File: src/rtl/ahb_rtl_pkg.sv
`default_nettype none
// +----------------------------------------------------------------------+
// | ahb_rtl_pkg : AHB-lite transfer/burst encodings and arbiter states    |
// | Revision    : 1.0                                                    |
// +----------------------------------------------------------------------+
package ahb_rtl_pkg;

  typedef enum logic [1:0] {
    HTRANS_IDLE   = 2'd0,
    HTRANS_BUSY   = 2'd1,
    HTRANS_NONSEQ = 2'd2,
    HTRANS_SEQ    = 2'd3
  } htrans_e;

  typedef enum logic [2:0] {
    HBURST_SINGLE = 3'd0,
    HBURST_INCR   = 3'd1,
    HBURST_WRAP4  = 3'd2,
    HBURST_INCR4  = 3'd3,
    HBURST_WRAP8  = 3'd4,
    HBURST_INCR8  = 3'd5,
    HBURST_WRAP16 = 3'd6,
    HBURST_INCR16 = 3'd7
  } hburst_e;

  typedef enum logic [1:0] {
    ST_PARK  = 2'd0,
    ST_OWN   = 2'd1,
    ST_BURST = 2'd2
  } arb_state_e;

  // Undefined-length INCR counts as one beat; its length is policed separately.
  function automatic logic [4:0] burst_beats(hburst_e burst);
    logic [4:0] beats;
    case (burst)
      HBURST_WRAP4,  HBURST_INCR4:  beats = 5'd4;
      HBURST_WRAP8,  HBURST_INCR8:  beats = 5'd8;
      HBURST_WRAP16, HBURST_INCR16: beats = 5'd16;
      default:                      beats = 5'd1;
    endcase
    return beats;
  endfunction

endpackage
`default_nettype wire

File: src/rtl/ahb_lite_bus_arbiter_if.sv
`default_nettype none
// +----------------------------------------------------------------------+
// | ahb_lite_bus_arbiter_if : request/bus-status/grant bundle            |
// | Revision                : 1.0                                        |
// +----------------------------------------------------------------------+
interface ahb_lite_bus_arbiter_if import ahb_rtl_pkg::*; #(
  parameter int NUM_MASTERS = 4
);
  localparam int IDX_W = $clog2(NUM_MASTERS);

  logic [NUM_MASTERS-1:0] req;
  logic [NUM_MASTERS-1:0] lock;
  htrans_e                HTRANS;
  hburst_e                HBURST;
  logic                   HREADY;
  logic                   HRESP;
  logic [NUM_MASTERS-1:0] grant;
  logic [IDX_W-1:0]       owner;
  logic [IDX_W-1:0]       data_owner;
  logic                   HMASTLOCK;

  // master: requester/bus side; slave: the arbiter itself
  modport master (
    output req, lock, HTRANS, HBURST, HREADY, HRESP,
    input  grant, owner, data_owner, HMASTLOCK
  );

  modport slave (
    input  req, lock, HTRANS, HBURST, HREADY, HRESP,
    output grant, owner, data_owner, HMASTLOCK
  );
endinterface
`default_nettype wire

File: src/rtl/ahb_rr_picker.sv
`default_nettype none
// +----------------------------------------------------------------------+
// | ahb_rr_picker : combinational round-robin priority encoder           |
// | Revision      : 1.0                                                  |
// +----------------------------------------------------------------------+
module ahb_rr_picker #(
  parameter int NUM_MASTERS = 4,
  parameter int IDX_W       = $clog2(NUM_MASTERS)
) (
  input  logic [NUM_MASTERS-1:0] req,
  input  logic [IDX_W-1:0]       start_ptr,
  output logic [IDX_W-1:0]       winner,
  output logic                   any_req
);
  logic [IDX_W:0]   w_sum;
  logic [IDX_W-1:0] w_cand;

  // Walk from the far end so the candidate closest to start_ptr is written last.
  always_comb begin
    winner  = '0;
    any_req = 1'b0;
    w_sum   = '0;
    w_cand  = '0;
    for (int i = NUM_MASTERS - 1; i >= 0; i--) begin
      w_sum  = {1'b0, start_ptr} + (IDX_W+1)'(i);
      w_cand = (w_sum >= (IDX_W+1)'(NUM_MASTERS)) ?
               IDX_W'(w_sum - (IDX_W+1)'(NUM_MASTERS)) : IDX_W'(w_sum);
      if (req[w_cand]) begin
        winner  = w_cand;
        any_req = 1'b1;
      end
    end
  end
endmodule
`default_nettype wire

File: src/rtl/ahb_lite_bus_arbiter.sv
`default_nettype none
// +----------------------------------------------------------------------+
// | ahb_lite_bus_arbiter : burst/lock-aware round-robin AHB-lite arbiter |
// | Revision             : 1.0                                           |
// +----------------------------------------------------------------------+
module ahb_lite_bus_arbiter import ahb_rtl_pkg::*; #(
  parameter int NUM_MASTERS    = 4,
  parameter int DEFAULT_MASTER = 0,
  parameter int MAX_INCR_BEATS = 16
) (
  input  logic                 HCLK,
  input  logic                 HRESETn,
  ahb_lite_bus_arbiter_if.slave bus
);
  localparam int IDX_W = $clog2(NUM_MASTERS);
  localparam int CNT_W = $clog2(MAX_INCR_BEATS);
  localparam logic [IDX_W-1:0]       c_default_idx   = IDX_W'(DEFAULT_MASTER);
  localparam logic [NUM_MASTERS-1:0] c_default_grant = NUM_MASTERS'(1) << DEFAULT_MASTER;
  localparam logic [CNT_W-1:0]       c_incr_last     = CNT_W'(MAX_INCR_BEATS - 1);

  arb_state_e             state_q, state_d;
  logic [3:0]             beat_rem_q, beat_rem_d;
  logic [CNT_W-1:0]       incr_cnt_q, incr_cnt_d;
  logic [NUM_MASTERS-1:0] grant_q, grant_d;
  logic [IDX_W-1:0]       owner_q, owner_d;
  logic [IDX_W-1:0]       data_owner_q, data_owner_d;
  logic                   hmastlock_q, hmastlock_d;

  logic [IDX_W-1:0] w_start_ptr;
  logic [IDX_W-1:0] w_pick;
  logic [IDX_W-1:0] w_winner;
  logic             w_any_req;
  logic [4:0]       w_len;
  logic [3:0]       w_beat_next;
  logic             w_incr_active;
  logic             w_rearb;

  assign w_start_ptr = (owner_q == IDX_W'(NUM_MASTERS - 1)) ? '0 : owner_q + IDX_W'(1);

  ahb_rr_picker #(
    .NUM_MASTERS (NUM_MASTERS),
    .IDX_W       (IDX_W)
  ) u_picker (
    .req       (bus.req),
    .start_ptr (w_start_ptr),
    .winner    (w_pick),
    .any_req   (w_any_req)
  );

  always_comb begin
    w_len       = burst_beats(bus.HBURST);
    w_beat_next = beat_rem_q;
    case (bus.HTRANS)
      HTRANS_NONSEQ: w_beat_next = 4'(w_len - 5'd1);
      HTRANS_SEQ:    w_beat_next = (beat_rem_q == 4'd0) ? 4'd0 : beat_rem_q - 4'd1;
      HTRANS_IDLE:   w_beat_next = 4'd0;
      default:       w_beat_next = beat_rem_q;
    endcase
    if (bus.HRESP) begin
      w_beat_next = 4'd0;
    end
  end

  assign w_incr_active = (bus.HBURST == HBURST_INCR) && (bus.HTRANS != HTRANS_IDLE);
  assign w_rearb       = !bus.lock[owner_q] && (w_beat_next == 4'd0) &&
                         (!w_incr_active || (incr_cnt_q == c_incr_last));
  assign w_winner      = w_any_req ? w_pick : c_default_idx;

  // Everything freezes while HREADY is low.
  always_comb begin
    state_d      = state_q;
    beat_rem_d   = beat_rem_q;
    incr_cnt_d   = incr_cnt_q;
    grant_d      = grant_q;
    owner_d      = owner_q;
    data_owner_d = data_owner_q;
    hmastlock_d  = hmastlock_q;
    if (bus.HREADY) begin
      beat_rem_d   = w_beat_next;
      data_owner_d = owner_q;
      if (w_rearb) begin
        incr_cnt_d  = '0;
        owner_d     = w_winner;
        grant_d     = NUM_MASTERS'(1) << w_winner;
        hmastlock_d = bus.lock[w_winner];
        state_d     = w_any_req ? ST_OWN : ST_PARK;
      end else begin
        if (bus.HTRANS == HTRANS_IDLE) begin
          incr_cnt_d = '0;
        end else if ((bus.HBURST == HBURST_INCR) &&
                     ((bus.HTRANS == HTRANS_NONSEQ) || (bus.HTRANS == HTRANS_SEQ))) begin
          // Saturate so a lock held past the limit still hands off once released.
          incr_cnt_d = (incr_cnt_q == c_incr_last) ? incr_cnt_q : incr_cnt_q + CNT_W'(1);
        end
        state_d = ((w_beat_next != 4'd0) || w_incr_active) ? ST_BURST : ST_OWN;
      end
    end
  end

  always_ff @(posedge HCLK) begin
    if (!HRESETn) begin
      state_q      <= ST_PARK;
      beat_rem_q   <= 4'd0;
      incr_cnt_q   <= '0;
      grant_q      <= c_default_grant;
      owner_q      <= c_default_idx;
      data_owner_q <= c_default_idx;
      hmastlock_q  <= 1'b0;
    end else begin
      state_q      <= state_d;
      beat_rem_q   <= beat_rem_d;
      incr_cnt_q   <= incr_cnt_d;
      grant_q      <= grant_d;
      owner_q      <= owner_d;
      data_owner_q <= data_owner_d;
      hmastlock_q  <= hmastlock_d;
    end
  end

  assign bus.grant      = grant_q;
  assign bus.owner      = owner_q;
  assign bus.data_owner = data_owner_q;
  assign bus.HMASTLOCK  = hmastlock_q;
endmodule
`default_nettype wire
File: src/flat_wrapper.sv
// flat-port wrapper written by rule: the top's interface ports become plain ports
module ahb_lite_bus_arbiter_flat import ahb_rtl_pkg::*;
#(
  parameter int NUM_MASTERS    = 4,
  parameter int DEFAULT_MASTER = 0,
  parameter int MAX_INCR_BEATS = 16
)
  (HCLK, HRESETn, bus_req, bus_lock, bus_HTRANS, bus_HBURST, bus_HREADY, bus_HRESP, bus_grant, bus_owner, bus_data_owner, bus_HMASTLOCK);
  ahb_lite_bus_arbiter_if #(.NUM_MASTERS(NUM_MASTERS)) bus_i ();
  input  logic HCLK;
  input  logic HRESETn;
  input wire logic [$bits(bus_i.req)-1:0] bus_req;
  input wire logic [$bits(bus_i.lock)-1:0] bus_lock;
  input wire logic [$bits(bus_i.HTRANS)-1:0] bus_HTRANS;
  input wire logic [$bits(bus_i.HBURST)-1:0] bus_HBURST;
  input wire logic [$bits(bus_i.HREADY)-1:0] bus_HREADY;
  input wire logic [$bits(bus_i.HRESP)-1:0] bus_HRESP;
  output wire logic [$bits(bus_i.grant)-1:0] bus_grant;
  output wire logic [$bits(bus_i.owner)-1:0] bus_owner;
  output wire logic [$bits(bus_i.data_owner)-1:0] bus_data_owner;
  output wire logic [$bits(bus_i.HMASTLOCK)-1:0] bus_HMASTLOCK;
  assign bus_i.req = bus_req;
  assign bus_i.lock = bus_lock;
  assign bus_i.HTRANS = bus_HTRANS;
  assign bus_i.HBURST = bus_HBURST;
  assign bus_i.HREADY = bus_HREADY;
  assign bus_i.HRESP = bus_HRESP;
  assign bus_grant = bus_i.grant;
  assign bus_owner = bus_i.owner;
  assign bus_data_owner = bus_i.data_owner;
  assign bus_HMASTLOCK = bus_i.HMASTLOCK;
  ahb_lite_bus_arbiter #(.NUM_MASTERS(NUM_MASTERS), .DEFAULT_MASTER(DEFAULT_MASTER), .MAX_INCR_BEATS(MAX_INCR_BEATS)) u_core (.HCLK(HCLK), .HRESETn(HRESETn), .bus(bus_i));
endmodule
File: config.mk
export PLATFORM = ihp-sg13g2
export DESIGN_NAME = ahb_lite_bus_arbiter_flat
export DESIGN_NICKNAME = d
export VERILOG_FILES = /design/src/rtl/ahb_rtl_pkg.sv /design/src/rtl/ahb_lite_bus_arbiter_if.sv /design/src/rtl/ahb_rr_picker.sv /design/src/rtl/ahb_lite_bus_arbiter.sv /design/src/flat_wrapper.sv
export SDC_FILE = /design/constraint.sdc
export NUM_CORES = 1
export LEC_CHECK = 0
export BUFFER_PORTS_ARGS = -buffer_cell sg13g2_buf_1
export CAP_MARGIN = 20
export CORE_MARGIN = 20
export CORE_UTILIZATION = 38
export CTS_CLUSTER_SIZE = 8
export DETAILED_ROUTE_END_ITERATION = 8
export GPL_ROUTABILITY_DRIVEN = 0
export PLACE_DENSITY_LB_ADDON = 0.12
export SLEW_MARGIN = 40
export SYNTH_ARGS = -nofsm -noshare
export SYNTH_HDL_FRONTEND = slang
export SYNTH_HIERARCHICAL = 1
export SYNTH_SLANG_ARGS = --single-unit
File: constraint.sdc
create_clock -name HCLK -period 1.6 [get_ports HCLK]
set_clock_uncertainty 0.1 [all_clocks]
set_input_delay 0.16 -clock HCLK [delete_from_list [all_inputs] [get_ports HCLK]]
set_output_delay 0.16 -clock HCLK [all_outputs]
set_load 0.005 [all_outputs]
==> qor.csv, run 1 <==
stage;metric;value;unit
detailed_routing;wire_per_inst;20.95;um
global_route;grt_use_total;0.04699;
critical_path;rr_worst_depth;10;
critical_path;endpoint;u_core/bus.HMASTLOCK;
detailed_routing;vias;1195;
global_route;grt_max_degree;9;
synth;syn_area;2159;um2
cells_and_area;fill_cells;354;
detailed_routing;wl_metal3;1.920;mm
detailed_routing;dr.pass1.iters;4;
timing;setup_viol;0;
power;peakVddDrop;2.723;mV
power;p_switching;0.0001943;W
power;p_seq_frac;0.615;
timing;finalCritPeriodShare;0.9789;
synth;synth_top_area_share;0.3857;
cts;cts_hold_buffers;0;
timing;fin_crit;1.566;ns
cts;root_buffer;buf_4;
cells_and_area;final_layout_size_suffix_gt1_frac;0.05288;
power;p_leak;180.3;nW
global_route;metal2_usage;0.1190;
power;p_int;0.0007795;W
detailed_routing;drc;0;
global_route;grt_most_used_layer;Metal2;
floorplan;io_pins;26;
global_route;antenna_found_initial;0;
cells_and_area;area_growth;19.50;%
floorplan;fp-row-count;19;
critical_path;required;1.57;ns
critical_path;r2r_slack;0.03;ns
detailed_routing;wl_metal4;156;um
critical_path;path_class;flip-flop to flip-flop;
floorplan;start_util;0.4015;
placement;placed_cell_area;2459;um2
timing;clock.fmax;0.6385;GHz
floorplan;die_h;115.4;um
timing;rsz0062_at_grt;true;
global_route;grt_pass1_wl;7.092;mm
global_route;use_metal4;0.001408;
global_route;use_metal3;0.07349;
cells_and_area;final_design_area_no_fill;2580;um2
synth;synth-main-ff-cell;dfrbpq_1;
run;timing.max_cap.violations;0;
synth;netlist-cell-type-count;28;
synth;synth_cells;154;
critical_path;startpoint;u_core/bus.owner[0];
power;clkPwrFrac;0.235;
cells_and_area;layout.nets;224;
synth;synth_top_area_cell;dfrbpq_1;
power;powerDensity;377.5;nW/um2
synth;syn_area_per_cell;14.02;um2
floorplan;die_w;115.4;um
detailed_routing;drt-total-wl;4.357;mm
synth;synth_warnings;5;
critical_path;crit_fanout;7;
timing;finalMaxSlewViolations;0;
critical_path;reg2reg_from;u_core/bus.owner[0];
global_route;grt_pass1_vias;1233;
synth;ys_seq_area_frac;0.3857;
critical_path;cp-start-kind;flip-flop;
global_route;grt_overflow;0;
power;comb_power_share;0.150;
cts;cts_tree;built;
synth;ys_ff_latch;17;
timing;max-slew-margin-rel;0.8767;
placement;io_buffers;25;
detailed_routing;drt_iter0_drc;66;
detailed_routing;drt-metal2-wl;2.279;mm
critical_path;arrival;1.54;ns
critical_path;r2r_end;u_core/bus.HMASTLOCK;
detailed_routing;via_per_inst;5.745;
cts;clockBufferDepth;2;
cts;clk_pin_slew;0.04;ns
outcome;outcome;finished clean;
hold_path;hold_path_class;primary input to flip-flop;
power;power;0.0009741;W
critical_path;cp-end-kind;flip-flop;
timing;drv_fanout;0;
floorplan;die_area;13310;um2
cts;insertion_delay;0.19;ns
power;switching_share;0.1995;
cells_and_area;antenna_cells;0;
synth;synth.area.top_cells;dfrbpq_1 (39%), a21oi_1 (6.7%), mux2_1 (6.7%);
detailed_routing;ant_nets;0;
cts;cts_sinks;17;
cts;numCtsBuffers;5;
floorplan;taps;0;
cts;htree_levels;2;
timing;worst_pin_slew;0.3091;ns
placement;hpwlAfterDp;3.420;mm
floorplan;core-area;5378;um2
timing;hold_viol;0;
-- sequential cells by signal, summed over array words and instances, names as in the netlist --
| signal | cells |
|---|---|
| u_core/beat_rem_q | 4 |
| u_core/bus.grant | 4 |
| u_core/incr_cnt_q | 4 |
| u_core/bus.data_owner | 2 |
| u_core/bus.owner | 2 |
| u_core/bus.HMASTLOCK | 1 |
-- logic make-up (layout without fill, tap and decap cells) --
group | Yosys count | after routing | share of synthesized area
xor+xnor | 1 | 1 | 0.006723
other cells | 1 | 17 | 0.003362
mux | 9 | 9 | 0.08488
compound gates | 33 | 33 | 0.1462
flops | 17 | 17 | 0.3857
simple gates | 78 | 78 | 0.3202
buf+inv | 15 | 53 | 0.05294
-- cell usage in the layout (no fill, tap or decap), types with 2 or more instances in the layout --
| cell | n |
|---|---|
| nor2_1 | 17 |
| a221oi_1 | 2 |
| inv_1 | 13 |
| nand3b_1 | 2 |
| nor2b_1 | 5 |
| a21oi_1 | 16 |
| a22oi_1 | 3 |
| and3_1 | 2 |
| buf_1 | 33 |
| tiehi | 17 |
| o21ai_1 | 12 |
| nand2_1 | 13 |
| buf_4 | 5 |
| nor3_1 | 9 |
| mux2_1 | 8 |
| or2_1 | 5 |
| dfrbpq_2 | 2 |
| nand3_1 | 7 |
| or3_1 | 2 |
| nand2b_1 | 5 |
| dfrbpq_1 | 15 |
| and2_1 | 7 |
-- critical path: stages, from the launching register on --
cell      delay (ns)
dfrbpq_2        0.21
xor2_1          0.14
buf_8           0.11
o21ai_1         0.07
a221oi_1        0.23
mux2_1          0.22
a22oi_1         0.09
inv_1           0.04
a22oi_1         0.07
nor2_1          0.05
mux2_1          0.11
-- cell type report --
cell class / instances / area, um2 / area share
multi-input combinational: 121 / 1205 / 0.4669
sequential: 17 / 836.4 / 0.3242
timing repair buffer: 35 / 272.2 / 0.1055
tie: 17 / 123.4 / 0.04782
clock buffer: 5 / 72.58 / 0.02813
inverter: 10 / 54.43 / 0.02110
clock inverter: 3 / 16.33 / 0.006329
-- metrics by stage --
stage | setup slack [ns] | TNS, ns | instances | utilization | hold slack (ns)
after global placement | 0.1273 | 0 | 198 | 0.4572 | 0.1794
after detailed placement | 0.02232 | 0 | 198 | 0.4572 | 0.1785
after global routing | -0.05895 | -0.05895 | 208 | 0.4798 | 0.1723
final | 0.03373 | 0 | 208 | 0.4798 | 0.1414
after floorplan | 0.02506 | 0 | 170 | - | 0.1615
after CTS | 0.003960 | 0 | 206 | 0.4737 | 0.1382
-- synthesized netlist by cell type, types with 2 or more instances --
master / count
a21oi_1: 16
a221oi_1: 2
a22oi_1: 3
and2_1: 7
and3_1: 2
buf_1: 3
dfrbpq_1: 17
inv_1: 10
mux2_1: 8
nand2_1: 13
nand2b_1: 5
nand3_1: 7
nand3b_1: 2
nor2_1: 17
nor2b_1: 5
nor3_1: 9
o21ai_1: 12
or2_1: 5
or3_1: 2
-- timing repair --
item | CTS | global route
setup buffers | 0 | 2
resized for setup | 0 | 1
setup endpoints to repair | 0 | 7
-- layer usage --
metal,vias to the layer above,part of all wire
Metal1,636,-
Metal2,533,0.52
Metal3,26,0.44
Metal4,0,0.036
Metal5,-,0
-- worst min-delay path by stage --
stage / from / to / slack (ns) / cells after the start
finish: bus_HRESP / u_core/beat_rem_q[2] / 0.14 / 4
global route: bus_HRESP / u_core/beat_rem_q[2] / 0.17 / 4
floorplan: u_core/incr_cnt_q[3] / u_core/incr_cnt_q[3] / 0.16 / 2
global placement: u_core/incr_cnt_q[3] / u_core/incr_cnt_q[3] / 0.18 / 2
CTS: bus_HRESP / u_core/beat_rem_q[2] / 0.14 / 4
detailed placement: u_core/incr_cnt_q[3] / u_core/incr_cnt_q[3] / 0.18 / 2
-- power groups by stage --
stage               Combinational (W)  Clock [W]  Sequential (W)
floorplan                   0.0000958          0        0.000606
global placement             0.000132          0        0.000606
detailed placement           0.000136          0        0.000606
CTS                          0.000137   0.000234        0.000599
global route                 0.000164   0.000252        0.000599
finish                       0.000146   0.000229        0.000599
Note: power is estimated with default switching activity, not from simulation.
==> run 2, diff against run 1 <==
Settings changed: CTS_BUF_LIST set to sg13g2_buf_8, GPL_TIMING_DRIVEN set to 0.
==> qor.csv, run 2 (synthesized netlist as in run 1, its figures left out) <==
stage;metric;value;unit;change
outcome;outcome;finished clean;;
detailed_routing;wire_per_inst;20.41;um;-2.6%
detailed_routing;drt-total-wl;4.428;mm;+1.6%
hold_path;hold_path_class;primary input to flip-flop;;
detailed_routing;ant_nets;0;;unchanged
cts;htree_levels;2;;unchanged
timing;finalMaxSlewViolations;0;;unchanged
cells_and_area;area_growth;24.96;%;
cells_and_area;layout.nets;233;;+4.0%
global_route;grt_overflow;0;;unchanged
detailed_routing;wl_metal4;93;um;-40%
cts;numCtsBuffers;5;;unchanged
cells_and_area;final_layout_size_suffix_gt1_frac;0.05530;;+0.002415
cts;clockBufferDepth;2;;unchanged
timing;clock.fmax;0.6352;GHz;-0.51%
timing;worst_pin_slew;0.2354;ns;-0.07373 ns
power;power;0.001115;W;+14%
global_route;antenna_found_initial;0;;unchanged
floorplan;core-area;5378;um2;unchanged
detailed_routing;drt-metal2-wl;2.431;mm;+6.7%
critical_path;path_class;flip-flop to flip-flop;;
timing;finalCritPeriodShare;0.9839;;+0.005030
critical_path;arrival;1.49;ns;-0.05 ns
timing;fin_ws;0.02568;ns;-0.008047 ns
power;p_leak;172.2;nW;-4.5%
floorplan;die_area;13310;um2;unchanged
floorplan;taps;0;;unchanged
placement;hpwlAfterDp;3.490;mm;+2.0%
critical_path;required;1.52;ns;-0.05 ns
detailed_routing;wl_metal3;1.903;mm;-0.89%
critical_path;path_buf_inv;2;;unchanged
cts;insertion_delay;0.14;ns;-0.05 ns
critical_path;cpPeakStageDelay;0.22;ns;about the same
global_route;grt_use_total;0.04759;;+0.0006044
timing;hold_viol;0;;unchanged
detailed_routing;vias;1205;;+0.84%
cells_and_area;layout_commonest_cell;buf_1;;
detailed_routing;drc;0;;unchanged
floorplan;fp-row-count;19;;unchanged
cells_and_area;final_design_area_no_fill;2698;um2;+4.6%
power;peakVddDrop;4.233;mV;+55%
detailed_routing;via_per_inst;5.553;;-3.3%
timing;max-slew-margin-rel;0.9061;;+0.02941
floorplan;io_pins;26;;unchanged
timing;rsz0062_at_grt;true;;
critical_path;path_delay_family;compound AO/OA/AOI/OAI gates;;
floorplan;start_util;0.4015;;unchanged
global_route;grt_pass1_vias;1165;;-5.5%
cts;cts_sinks;17;;unchanged
cts;cts_hold_buffers;0;;unchanged
cells_and_area;antenna_cells;0;;unchanged
power;powerDensity;413.2;nW/um2;+9.4%
timing;setup_viol;0;;unchanged
critical_path;crit_fanout;5;;-2
detailed_routing;drt_iter0_drc;55;;-17%
placement;io_buffers;23;;-8.0%
timing;drv_fanout;0;;unchanged
timing;whs;0.08034;ns;-0.06105 ns
critical_path;cp-end-kind;flip-flop;;
cells_and_area;layout_common_cells;buf_1 (41), nor2_1 (17), tiehi (17), a21oi_1 (16), dfrbpq_1 (15);;
cts;cts_tree;built;;
cts;clk_pin_slew;0.03;ns;about the same
timing;fin_crit;1.574;ns;+0.008047 ns
placement;placed_cell_area;2482;um2;+0.96%
floorplan;die_w;115.4;um;unchanged
detailed_routing;dr.pass1.iters;4;;unchanged
cts;cts_resized;0;;unchanged
critical_path;slowest_stage;a221oi_1;;
placement;dp_slack;-0.2362;ns;-0.2585 ns
global_route;grt_max_degree;9;;unchanged
floorplan;die_h;115.4;um;unchanged
critical_path;cp-start-kind;flip-flop;;
run;timing.max_cap.violations;0;;unchanged
critical_path;worstPathCellList;xor2_1 > buf_1 > o21ai_1 > a221oi_1 > mux2_1 > a22oi_1 > inv_1 > a22oi_1 > nor2_1 > mux2_1;;
global_route;grt_pass1_wl;7.084;mm;-0.11%
cts;root_buffer;buf_8;;
run 2: final timing paths:
| path | endpoint | slack (ns) | from | depth (start not counted) |
|---|---|---|---|---|
| worst max-delay path | u_core/bus.HMASTLOCK | 0.03 | u_core/bus.owner[1] | 10 |
| worst min-delay path | u_core/incr_cnt_q[0] | 0.08 | HRESETn | 2 |
| worst max register to register | u_core/bus.HMASTLOCK | 0.03 | u_core/bus.owner[1] | 10 |
| worst min register to register | u_core/incr_cnt_q[3] | 0.19 | u_core/incr_cnt_q[3] | 2 |
run 2: power breakdown:
part           internal (W)  switching [W]  total [W]
clock              0.000235       0.000125   0.000361
sequential         0.000594     0.00000636   0.000600
combinational     0.0000722      0.0000812   0.000153
total              0.000902       0.000213    0.00111
run 2: cell type report:
| cell class | instances | area (um2) |
|---|---|---|
| Clock inverter | 3 | 16.33 |
| Tie cell | 17 | 123.4 |
| Multi-Input combinational cell | 121 | 1205 |
| Inverter | 10 | 54.43 |
| Buffer | 5 | 59.88 |
| Sequential cell | 17 | 836.4 |
| Clock buffer | 5 | 117.9 |
| Fill cell | 355 | 2680 |
| Timing Repair Buffer | 39 | 284.9 |
run 2: metal layers:
layer	vias up	share of wire	GRT usage
Metal4	0	0.021	0
Metal5	-	0	0
Metal2	527	0.55	0.1261
Metal3	26	0.43	0.07139
Metal1	652	-	-
run 2: through the flow:
step           cells  utilization  setup TNS, ns
6_report         217       0.5017              0
5_1_grt          217       0.5017        -0.1893
4_1_cts          212       0.4946              0
3_5_place_dp     198       0.4615        -0.2452
3_3_place_gp     193       0.4548        -0.1444
2_1_floorplan    170            -              0
run 2: timing repair:
| action | CTS | global route |
|---|---|---|
| pin swaps | 3 | 5 |
| setup endpoints to repair | 2 | 5 |
| setup buffers | 6 | 5 |
| cloned | 0 | 0 |
==> run 3, diff against run 2 <==
Settings changed: RECOVER_POWER set to 100.
==> qor.csv, run 3 (synthesized netlist as in run 1, its figures left out) <==
stage;metric;value;unit;change
timing;finalMaxSlewViolations;0;;unchanged
critical_path;worstPathCellList;xor2_1 > buf_1 > o21ai_1 > a221oi_1 > mux2_1 > a22oi_1 > inv_1 > a22oi_1 > nor2_1 > mux2_1;;
timing;hold_viol;0;;unchanged
floorplan;io_pins;26;;unchanged
cells_and_area;final_layout_size_suffix_gt1_frac;0.04147;;-0.01382
timing;max-slew-margin-rel;0.9061;;unchanged
cts;clk_pin_slew;0.03;ns;about the same
global_route;use_metal3;0.07139;;unchanged
cts;insertion_delay;0.14;ns;about the same
cells_and_area;fill_cells;360;;+1.4%
timing;drv_fanout;0;;unchanged
detailed_routing;wire_per_inst;20.42;um;about the same
detailed_routing;drt_iter0_drc;52;;-5.5%
critical_path;crit_fanout;5;;unchanged
cells_and_area;layout_commonest_cell;buf_1;;
detailed_routing;dr.pass1.iters;4;;unchanged
global_route;grt_pass1_wl;7.084;mm;unchanged
global_route;grt_overflow;0;;unchanged
placement;placedCellCount;198;;unchanged
global_route;grt_use_total;0.04759;;unchanged
cells_and_area;antenna_cells;0;;unchanged
timing;whs;0.08085;ns;+0.0005120 ns
cells_and_area;layout_common_cells;buf_1 (43), nor2_1 (17), tiehi (17), a21oi_1 (16), dfrbpq_1 (15);;
floorplan;core-area;5378;um2;unchanged
cts;clockBufferDepth;2;;unchanged
detailed_routing;via_per_inst;5.530;;-0.41%
critical_path;required;1.52;ns;about the same
detailed_routing;wl_metal4;93;um;unchanged
run;timing.max_cap.violations;0;;unchanged
timing;fin_ws;0.02569;ns;+0.000002400 ns
floorplan;start_util;0.4015;;unchanged
detailed_routing;ant_nets;0;;unchanged
critical_path;path_class;flip-flop to flip-flop;;
global_route;metal2_usage;0.1261;;unchanged
timing;finalCritPeriodShare;0.9839;;about the same
hold_path;hold_path_class;primary input to flip-flop;;
critical_path;cp-start-kind;flip-flop;;
cells_and_area;area_growth;23.61;%;
timing;rsz0062_at_grt;true;;
timing;worst_pin_slew;0.2354;ns;unchanged
critical_path;arrival;1.49;ns;about the same
critical_path;cpPeakStageDelay;0.22;ns;about the same
detailed_routing;vias;1200;;-0.41%
hold_path;worstHoldStart;HRESETn;;
power;power;0.001110;W;-0.44%
power;powerDensity;415.8;nW/um2;+0.64%
floorplan;fp-row-count;19;;unchanged
floorplan;taps;0;;unchanged
global_route;grt_pass1_vias;1165;;unchanged
cts;root_buffer;buf_8;;
timing;setup_viol;0;;unchanged
placement;hpwlAfterDp;3.490;mm;unchanged
floorplan;die_area;13310;um2;unchanged
placement;dp_slack;-0.2362;ns;unchanged
critical_path;reg2reg_from;u_core/bus.owner[1];;
cells_and_area;layout.nets;233;;unchanged
detailed_routing;wl_metal3;1.901;mm;-0.11%
timing;fin_crit;1.574;ns;-0.000002400 ns
power;p_leak;172.5;nW;+0.16%
placement;io_buffers;23;;unchanged
global_route;grt_max_degree;9;;unchanged
detailed_routing;drc;0;;unchanged
detailed_routing;drt-total-wl;4.431;mm;about the same
power;peakVddDrop;4.231;mV;about the same
cts;cts_hold_buffers;0;;unchanged
cts;htree_levels;2;;unchanged
critical_path;startpoint;u_core/bus.owner[1];;
cells_and_area;finalNonFillerCells;217;;unchanged
critical_path;cp-end-kind;flip-flop;;
timing;clock.fmax;0.6352;GHz;about the same
critical_path;slowest_stage;a221oi_1;;
global_route;antenna_found_initial;0;;unchanged
cts;cts_tree;built;;
floorplan;die_w;115.4;um;unchanged
detailed_routing;drt-metal2-wl;2.436;mm;+0.21%
cts;cts_sinks;17;;unchanged
outcome;outcome;finished clean;;
global_route;grt_most_used_layer;Metal2;;
floorplan;die_h;115.4;um;unchanged
global_route;use_metal4;0;;unchanged
cts;numCtsBuffers;5;;unchanged
[run 3: power breakdown]
group,internal (W),switching (W),total [W]
combinational,0.0000685,0.0000809,0.000149
clock,0.000235,0.000124,0.000360
sequential,0.000594,0.00000637,0.000600
total,0.000898,0.000212,0.00111
[run 3: per-layer routing]
layer   share of wire  vias up
Metal4          0.021        0
Metal2           0.55      522
Metal1              -      652
Metal5              0        -
Metal3           0.43       26
[run 3: critical path, delay by kind of cell, from the launching register on]
kind	cells	cell delay (ns)
xor gates and xnor gates	1	0.19
muxes	2	0.33
AOI/OAI and AO/OA	4	0.42
and+or+nand+nor	1	0.05
DFF	1	0.20
buffers and inverters	2	0.16
[run 3: metrics by stage]
stage | utilization | setup TNS, ns | instance area, um2
floorplan | - | 0 | 2279
global placement | 0.4548 | -0.1444 | 2446
detailed placement | 0.4615 | -0.2452 | 2482
CTS | 0.4946 | 0 | 2660
global route | 0.4963 | -0.2690 | 2669
finish | 0.4963 | 0 | 2669
[run 3: path summary, 6_finish.rpt]
| kind | end | slack, ns | cells after the start |
|---|---|---|---|
| max | u_core/bus.HMASTLOCK | 0.03 | 10 |
| min | u_core/incr_cnt_q[0] | 0.08 | 2 |
| max reg2reg | u_core/bus.HMASTLOCK | 0.03 | 10 |
| min reg2reg | u_core/incr_cnt_q[3] | 0.19 | 2 |
[run 3: timing repair]
action | 4_1_cts | 5_1_grt
resized for setup | 0 | 0
gates cloned | 0 | 0
endpoints found under the setup margin | 2 | 5
pin swaps | 3 | 5
setup buffers | 6 | 5
[run 3: final cells by class]
type	count	area [um2]	area share
multi-input cells	121	1199	0.4494
tie cells	17	123.4	0.04623
flip-flops and latches	17	836.4	0.3134
clock inverters	3	16.33	0.006118
repair buffers	39	284.9	0.1067
clock buffers	5	117.9	0.04419
inverters	10	54.43	0.02039
plain buffers	5	36.29	0.01360
